$ cat src/rtl/sump_cmd_decoder.sv
// Frames received UART bytes into SUMP commands: 1-byte short opcodes (bit 7 = 0) or a long
// opcode (bit 7 = 1) followed by a 4-byte little-endian argument, with a watchdog resync.
module sump_cmd_decoder #(
    parameter int unsigned TIMEOUT = 65536,
    parameter int unsigned TW      = 17
) (
    input  logic        clk,
    input  logic        rst,
    input  logic        rx_valid,
    input  logic [7:0]  rx_data,
    output logic        cmd_valid,
    output logic        cmd_long,
    output logic [7:0]  cmd_op,
    output logic [31:0] cmd_data,
    output logic        busy,
    output logic        err_timeout
);

    typedef enum logic [0:0] {IDLE, ARG} state_t;

    localparam bit            WDOG_EN = (TIMEOUT != 0);
    localparam logic [TW-1:0] TO_LAST = TW'((TIMEOUT == 0) ? 0 : TIMEOUT - 1);

    state_t        r_state;
    logic [1:0]    r_idx;
    logic [TW-1:0] r_wdog;
    logic [7:0]    r_op;
    logic [31:0]   r_arg;
    logic          r_cmd_valid;
    logic          r_cmd_long;
    logic [7:0]    r_cmd_op;
    logic [31:0]   r_cmd_data;
    logic          r_busy;
    logic          r_err_timeout;

    // Opcode/argument are assembled in shadow registers so the command outputs only change on a
    // completed command and survive a watchdog abort untouched.
    always_ff @(posedge clk or negedge rst) begin
        if (!rst) begin
            r_state       <= IDLE;
            r_idx         <= 2'd0;
            r_wdog        <= '0;
            r_op          <= 8'h00;
            r_arg         <= 32'h0;
            r_cmd_valid   <= 1'b0;
            r_cmd_long    <= 1'b0;
            r_cmd_op      <= 8'h00;
            r_cmd_data    <= 32'h0;
            r_busy        <= 1'b0;
            r_err_timeout <= 1'b0;
        end else begin
            r_cmd_valid   <= 1'b0;
            r_err_timeout <= 1'b0;
            case (r_state)
                IDLE: begin
                    if (rx_valid) begin
                        r_op   <= rx_data;
                        r_arg  <= 32'h0;
                        r_idx  <= 2'd0;
                        r_wdog <= '0;
                        if (rx_data[7]) begin
                            r_state <= ARG;
                            r_busy  <= 1'b1;
                        end else begin
                            r_cmd_valid <= 1'b1;
                            r_cmd_long  <= 1'b0;
                            r_cmd_op    <= rx_data;
                            r_cmd_data  <= 32'h0;
                        end
                    end
                end
                ARG: begin
                    // A byte landing on the expiry cycle wins over the watchdog.
                    if (rx_valid) begin
                        r_wdog               <= '0;
                        r_arg[8*r_idx +: 8]  <= rx_data;
                        if (r_idx == 2'd3) begin
                            r_state     <= IDLE;
                            r_busy      <= 1'b0;
                            r_cmd_valid <= 1'b1;
                            r_cmd_long  <= 1'b1;
                            r_cmd_op    <= r_op;
                            r_cmd_data  <= {rx_data, r_arg[23:0]};
                        end else begin
                            r_idx <= r_idx + 2'd1;
                        end
                    end else if (WDOG_EN && r_wdog == TO_LAST) begin
                        r_state       <= IDLE;
                        r_busy        <= 1'b0;
                        r_err_timeout <= 1'b1;
                        r_wdog        <= '0;
                    end else begin
                        r_wdog <= r_wdog + 1'b1;
                    end
                end
                default: r_state <= IDLE;
            endcase
        end
    end

    assign cmd_valid   = r_cmd_valid;
    assign cmd_long    = r_cmd_long;
    assign cmd_op      = r_cmd_op;
    assign cmd_data    = r_cmd_data;
    assign busy        = r_busy;
    assign err_timeout = r_err_timeout;

endmodule

$ cat config.mk
export PLATFORM = asap7
export DESIGN_NAME = sump_cmd_decoder
export DESIGN_NICKNAME = d
export VERILOG_FILES = /design/src/rtl/sump_cmd_decoder.sv
export SDC_FILE = /design/constraint.sdc
export NUM_CORES = 1
export LEC_CHECK = 0
export ABC_AREA = 1
export BUFFER_PORTS_ARGS = -buffer_cell BUFx4_ASAP7_75t_R
export CAP_MARGIN = 20
export CORE_ASPECT_RATIO = 0.6
export CORE_MARGIN = 1
export CORE_UTILIZATION = 39
export CORNER = TC
export CTS_BUF_LIST = BUFx2_ASAP7_75t_R BUFx4_ASAP7_75t_R BUFx8_ASAP7_75t_R
export DETAILED_ROUTE_END_ITERATION = 16
export GPL_TIMING_DRIVEN = 0
export PLACE_DENSITY = 0.55
export SYNTH_ARGS = -nofsm -noshare
export SYNTH_HDL_FRONTEND = slang
export SYNTH_SLANG_ARGS = --single-unit
export TNS_END_PERCENT = 100
$ cat constraint.sdc
# times in ps, capacitances in fF
create_clock -name clk -period 290 [get_ports clk]
set_input_delay 29 -clock clk [delete_from_list [all_inputs] [get_ports clk]]
set_output_delay 29 -clock clk [all_outputs]
set_load 1 [all_outputs]
# Word-level counts from Yosys, hierarchy flattened
# Index checks and enable logic that the tools add are counted.
# Widths: inputs -> output; s select.
[classes] n_div=0 n_eq_ne=10 magnitude_cmp=0 reduce_logical=5 muxes=47 shifts=2 n_bitwise=1 mul=0 n_addsub=3
[op_table] operator="$mux 32" count=6
[op_table] operator="$pmux 32 s2" count=2
[op_table] operator="$mux 17" count=3
[op_table] operator="$neg 5->34" count=1
[op_table] operator="$pmux 17 s2" count=1
[op_table] operator="$shift 8x34->32 const A" count=1
[op_table] operator="$shiftx 8x34->32" count=1
[op_table] operator="$bwmux 32" count=1
[op_table] operator="$mux 8" count=4
[op_table] operator="$mux 1" count=21
[op_table] operator="$add 17x1->17 const B" count=1
[op_table] operator="$eq 17x16->1 const B" count=1
[op_table] operator="$pmux 8 s2" count=1
[op_table] operator="$ne 2x2->1 const B" count=5
[op_table] operator="$pmux 1 s2" count=4
[op_table] operator="$reduce_and 4->1" count=2
[op_table] operator="$mux 2" count=3
[op_table] operator="$ne 3x2->1 const B" count=2
[op_table] operator="$pmux 2 s2" count=1
[op_table] operator="$reduce_and 2->1" count=2
[op_table] operator="$reduce_and 3->1" count=1
[op_table] operator="$add 2x1->2 const B" count=1
[op_table] operator="$eq 2x2->1 const B" count=1
[op_table] operator="$ne 2x1->1 const B" count=1
[op_table] operator="$not 1->1" count=1
[word_totals] reg_bits=104 latch_bits=0 n_memories=0 romBits=0 mem_bits_rw=0

# Longest topological paths before layout
# Gate-level depths: netlist of the first run.
[depth] ltp_word=5 mapped_depth=8

# Least setup slack after synthesis of the first run
# Ideal clock, no wire load.
[synth_path] kind="reg-to-reg" startpoint="register r_wdog[0]" endpoint="register r_wdog[10]" stages_incl_launch_ff=7 path_buffers=0 t_arrival_ps=234.7 setup_slack_ps=29.0 path_cell_list="DFFASRHQNx1 NOR2x2 NAND2x2 NOR2x1 NAND2x2 XNOR2x2 OAI21x1"
[synth_via] elab_chain_len=4 word_cells_on_any_way=5 classes_between="add/sub: 1; eq/ne: 1; mux: 3"
[synth_rtl] element="from (decl)" line="26" text="logic [TW-1:0] r_wdog;"
[synth_rtl] element="from (signal assigned)" line="93" text="r_wdog <= r_wdog + 1'b1;"
[synth_rtl] element="$add 17x1->17 or $eq 17x16->1 (tied branches)" line="93, 87"
[synth_rtl] element="$mux 17 *" line="87" text="end else if (WDOG_EN && r_wdog == TO_LAST) begin"
[synth_rtl] element="$mux 17 *" line="74" text="if (rx_valid) begin"
[synth_rtl] element="$pmux 17 s2 *" line="54" text="case (r_state)"
# Every way passes the cells marked *; elsewhere a longest branch is shown, timed or not.
# A chain may end at the register's enable or synchronous reset.

# Worst setup path in the final report of the first run
# Ends and elaborated chain as after synthesis.

==> results.md, run 1 <==
* Max clock buf depth at 2
* Setup TNS at 0 ps
* Vias in the first global route at 3825
* Post-cts resize count at 0
* GR Overflow Total at 0
* Setup CP Type: flop to flop
* CP peak stage delay at 84 ps
* Cell variety after synth at 33
* Filler Cell Count at 870
* CORE AREA at 162 um^2
* WP buf/inv at 0
* Finish-stage setup viols at 0
* Hold Slack at 7.07 ps
* Syn Std Cell Area at 65.7 um^2
* Hold WC Path Type: input port to flop
* Max-cap check violation count at 0
* Syn_area_per_cell at 0.154 um^2
* Drt initial violations at 76
* Worst-margin pin slew at 128 ps
* Crit path max-delay family: simple AND/OR/NAND/NOR gates
* CTS Buf Count at 9
* DR vias/cell at 6.53
* Setup crit start: r_wdog[0]
* Initial Util at 0.405
* DRC at 0
* Placed cell count at 645
* Die Y at 12.1 um
* Critical path depth in cells at 6
* Startpoint types: flop
* First-pass GRT wire length at 2040 um
* Total number of vias at 4420
* I/O pin count at 55
* M2 wire length at 600 um
* Post-Route WL at 1320 um
* Ranking of synthesized cells by area: DFFASRHQNx1 55%, NOR2x1 5.7%, INVx1 5.5%
* Slew Viols, Final at 0
* Post-synth top area cell: DFFASRHQNx1
* Ratio of cells with drive above 1 in the final layout at 0.250
* Die X at 18.8 um
* M4 wire length at 124 um
* Clock Skew at 4.94 ps
* Inserted Diodes at 0
* Pleak at 54.2 nW
* Gpl congestion at 0.532
* Row count at 36
* CTS Sinks at 96
* DR pass1 iterations at 4
* ANT nets after route at 0
* Worst vdd ir at 4380 uV
* Final hold vios at 0
* DR WL/cell at 1.95 um
* CP endpoint: r_wdog[10]
* P per Cell Area at 14600 nW/um^2
* CP Max Fanout at 6
* Commonest cells after routing, fill and taps aside: 96 x DFFASRHQNx1, 96 x TIEHIx1, 83 x INVx1
* Worst slew margin at 0.599
* Fin crit period at 282 ps
* Full die area at 226 um^2
* Sequential element share of the synthesized area at 0.554
* Clock root cell: BUFx4
* DP HPWL at 934 um
* CP required at 338 ps
* Yosys top cell area share at 0.554
* Most common cell on crit path: NAND2x2
* Crit share post-route at 0.971
* Pin count of the biggest net entering global routing at 97
* Crit path cell chain: NOR2x2 -> NAND2x2 -> NOR2x1 -> NAND2x2 -> XNOR2x2 -> OAI21x1
* Clock-pin slew on the worst setup and hold paths at 29 ps
* FF-to-FF End: r_wdog[10]
* M3 wire length at 568 um
* Uppermost layer routed: M5
* Async SR Flop Fraction at 1.00
* Yosys warns at 1
* Fmax at 3550 MHz
* Worst-case reg-to-reg path depth at 6
* Final Non-Filler Cells at 677
* Cell count after synthesis at 425
* Highest-delay cell along the critical path: DFFASRHQNx1
* CP endpoint kind: flop
* Outcome: finished, final reports clean
* Primary FF master, synth: DFFASRHQNx1
* Final #Nets at 611
* Synth-to-Final Area Change at 23.1%
* Unrepaired setup endpoints after global routing: false
* Number of buffers added on ports at 53
* CTS tree: built
* Register bit count reported by yosys at 96
* Worst skew pair latency at 66 ps
* CTS HTree Levels at 3
* Data arrival, critical path at 329 ps
* GRT Overall Usage at 0.0713
* Reg-to-reg slack, setup at 8 ps
* Worst R2R Start: r_wdog[0]
worst min-delay path by stage:
| stage | from | endpoint | slack (ps) | depth (start not counted) |
|---|---|---|---|---|
| final | rx_valid | r_wdog[14] | 7 | 4 |
| after global routing | rx_valid | r_wdog[14] | 4 | 4 |
| after CTS | rx_valid | r_wdog[14] | 5 | 4 |
| after detailed placement | busy | busy | 58 | 1 |
| after global placement | busy | busy | 57 | 1 |
| after floorplan | rst | busy | 8 | 0 |
synthesized netlist by cell type, types with 5 or more instances:
library cell,n
XNOR2x2,5
AND2x2,10
OAI21x1,11
XOR2x2,5
AO32x1,24
DFFASRHQNx1,96
AO22x1,16
INVx1,83
BUFx2,10
AOI21x1,7
AO22x2,10
OR3x1,12
AO21x1,39
NOR2x1,43
NAND2x1,20
worst min-delay path, cell delays in order:
cell and delay, ps:
BUFx2 14, BUFx6f 18, OR3x1 18, AOI21x1 11
flip-flops by register name, summed over array words and instances, names as in the netlist:
name,flops
busy,1
cmd_data,32
cmd_long,1
cmd_op,8
cmd_valid,1
err_timeout,1
r_arg,24
r_idx,2
r_op,8
r_state,1
r_wdog,17
report_power, final:
group | internal, mW | switching, mW
registers | 0.429 | 0.0473
logic | 0.229 | 0.255
clock network | 0.0811 | 0.137
per-stage QoR:
step | utilization | power (mW) | area [um^2] | setup WS [ps]
after global placement | 0.477 | 0.960 | 77.3 | 4.84
after global routing | 0.498 | 1.23 | 80.8 | 0.0837
final | 0.498 | 1.18 | 80.8 | 8.46
after detailed placement | 0.477 | 0.962 | 77.3 | 3.41
after CTS | 0.492 | 1.18 | 79.8 | 2.72
after floorplan | - | 0.818 | 69.8 | 29.0
what timing repair did:
action / in CTS / in global routing
hold buffers: 9 / 4
endpoints found under the hold margin: 35 / 40
setup buffers: 0 / 2
endpoints found under the setup margin: 0 / 8
logic make-up after synthesis:
logic type,Yosys count,share of synthesized area
other,1,0.000666
AND/OR/NAND/NOR,103,0.151
XOR/XNOR,10,0.0244
buffers and inverters,105,0.0846
AO/OA/AOI/OAI,110,0.185
flip-flops,96,0.554
metal layers:
metal / vias up / GRT usage
M2: 2523 / 0.191
M4: 39 / 0.0275
M5: 0 / 0.0135
M3: 225 / 0.122
M1: 1633 / -
M7: - / 0
M6: 0 / 0
layout make-up:
cell class                 instances  area [um^2]  share of cell area
buffer                            18         1.60              0.0199
clock buffer                      11         1.17              0.0144
clock inverter                     5        0.685             0.00848
inverter                          87         3.95              0.0489
multi-input combinational        223         23.7               0.293
sequential                        96         36.4               0.450
tap                               72         2.10              0.0260
tie                               96         4.20              0.0520
timing repair buffer              69         7.03              0.0870
Power figures use the tool's default switching activity.
==> run 2, diff against run 1 <==
Settings changed: MAX_ROUTING_LAYER set to M5, REMOVE_ABC_BUFFERS set to 1.
==> results.md, run 2 (synthesis gave the netlist of run 1 again) <==
* Crit path cell chain: NOR2x1 -> AND2x6 -> AOI21x1 -> BUFx10 -> BUFx6f -> AND2x2 -> AO21x1
* Setup CP Type: flop to flop
* CP peak stage delay at 76 ps
* Fin crit period at 283 ps
* Ratio of cells with drive above 1 in the final layout at 0.236
* CP endpoint kind: flop
* Worst R2R Start: r_idx[0]
* FF-to-FF End: cmd_op[3]
* Slew Viols, Final at 39
* Final #Nets at 600
* Worst-case reg-to-reg path depth at 7
* Drt initial violations at 100
* Worst vdd ir at 4380 uV
* Violated checks: hold timing, slew limit
* CTS tree: built
* Area occupied by multi-input gates at 23.9 um^2
* P per Cell Area at 15000 nW/um^2
* Full die area at 226 um^2
* Setup ws final at 7.31 ps
* Inserted Diodes at 0
* Finish-stage setup viols at 0
* Die X at 18.8 um
* Reg-to-reg slack, setup at 7 ps
* Commonest cells after routing, fill and taps aside: 96 x DFFASRHQNx1, 96 x TIEHIx1, 83 x INVx1
* Unrepaired setup endpoints after global routing: true
* CTS Sinks at 96
* Die Y at 12.1 um
* Number of buffers added on ports at 54
* ANT nets after route at 0
* Row count at 36
* Highest-delay cell along the critical path: DFFASRHQNx1
* Vias in the first global route at 3864
* Clock root cell: BUFx4
* Final hold vios at 2
* I/O pin count at 55
* DP Worst Slack at -163 ps
* DRC at 0
* Synth-to-Final Area Change at 22.0%
* CP required at 340 ps
* Filler Cell Count at 867
* Data arrival, critical path at 333 ps
* Fmax at 3540 MHz
* Max clock buf depth at 2
* First-pass GRT wire length at 2080 um
* Crit share post-route at 0.975
* Clock-pin slew on the worst setup and hold paths at 30 ps
* Initial Util at 0.405
* Clock Skew at 4.56 ps
* Startpoint types: flop
* CTS HTree Levels at 3
* GR Overflow Total at 0
* Largest register FFs at 32
* CORE AREA at 162 um^2
* CP Max Fanout at 19
* DP HPWL at 860 um
* DR WL/cell at 2.03 um
* Pin count of the biggest net entering global routing at 97
* Total number of vias at 4406
* DR vias/cell at 6.62
* Outcome: finished with violations
* Max-cap check violation count at 0
* CTS Buf Count at 9
* Gpl congestion at 0.593
* Pleak at 53.7 nW
* Sequential cell area at 36.4 um^2
* Worst skew pair latency at 67 ps
* Hold WC Path Type: input port to asynchronous set/reset pin
* Worst slew margin at -0.0474
* Hold Slack at -1.12 ps
* Worst-margin pin slew at 335 ps
* Tot Pwr at 1.20 mW
* GRT Overall Usage at 0.0947
* Post-Route WL at 1350 um
* DR pass1 iterations at 4
-- run 2: routing by layer --
metal	vias to the layer above	global-route usage	wire length, um
M6	0	-	0
M3	236	0.122	579
M7	-	-	0
M4	38	0.0207	116
M5	0	0.0162	30
M2	2520	0.201	624
M1	1612	-	-
-- run 2: critical path, delay by kind of cell, from the launching register on --
kind                   cells  cell delay, ps
flip-flops                 1              76
AND/OR/NAND/NOR            3              92
buffers and inverters      2              56
AO/OA/AOI/OAI              2              36
-- run 2: layout make-up --
class	instances	area share
Clock buffer	10	0.0137
Clock inverter	6	0.0106
Inverter	87	0.0501
Multi-Input combinational cell	224	0.298
Sequential cell	96	0.454
Tap cell	72	0.0262
Tie cell	96	0.0524
Timing Repair Buffer	75	0.0945
-- run 2: where the power goes --
part           leakage (nW)  total [mW]  switching, mW  internal [mW]
combinational          37.2       0.493          0.261          0.232
sequential             14.4       0.475         0.0458          0.429
clock                  2.10       0.230          0.148         0.0814
-- run 2: worst max-delay path by stage --
stage,slack [ps],to,start,cells after the start
floorplan,-124,cmd_op[0],r_state,4
global placement,-208,cmd_op[6],r_state,5
detailed placement,-163,cmd_op[2],r_state,7
CTS,0.2,cmd_op[2],r_idx[1],7
global route,-2,cmd_op[2],r_idx[0],7
finish,7,cmd_op[3],r_idx[0],7
-- run 2: metrics by stage --
| step | area, um^2 | instances | setup TNS [ps] | utilization | hold WS (ps) |
|---|---|---|---|---|---|
| 4_1_cts | 79.2 | 659 | 0 | 0.488 | 4.53 |
| 3_3_place_gp | 75.8 | 628 | -12916 | 0.467 | 59.2 |
| 3_5_place_dp | 76.2 | 630 | -10049 | 0.470 | 59.3 |
| 5_1_grt | 80.1 | 666 | -4.18 | 0.494 | 5.50 |
| 6_report | 80.1 | 666 | 0 | 0.494 | -1.12 |
| 2_1_floorplan | 68.2 | 502 | -6300 | - | 7.84 |
-- run 2: repair_timing --
item,4_1_cts,5_1_grt
resized for setup,3,3
setup buffers,5,5
pin swaps,0,1
hold endpoints to repair,32,5
hold buffers,8,1
gates cloned,0,1
setup endpoints to repair,95,34
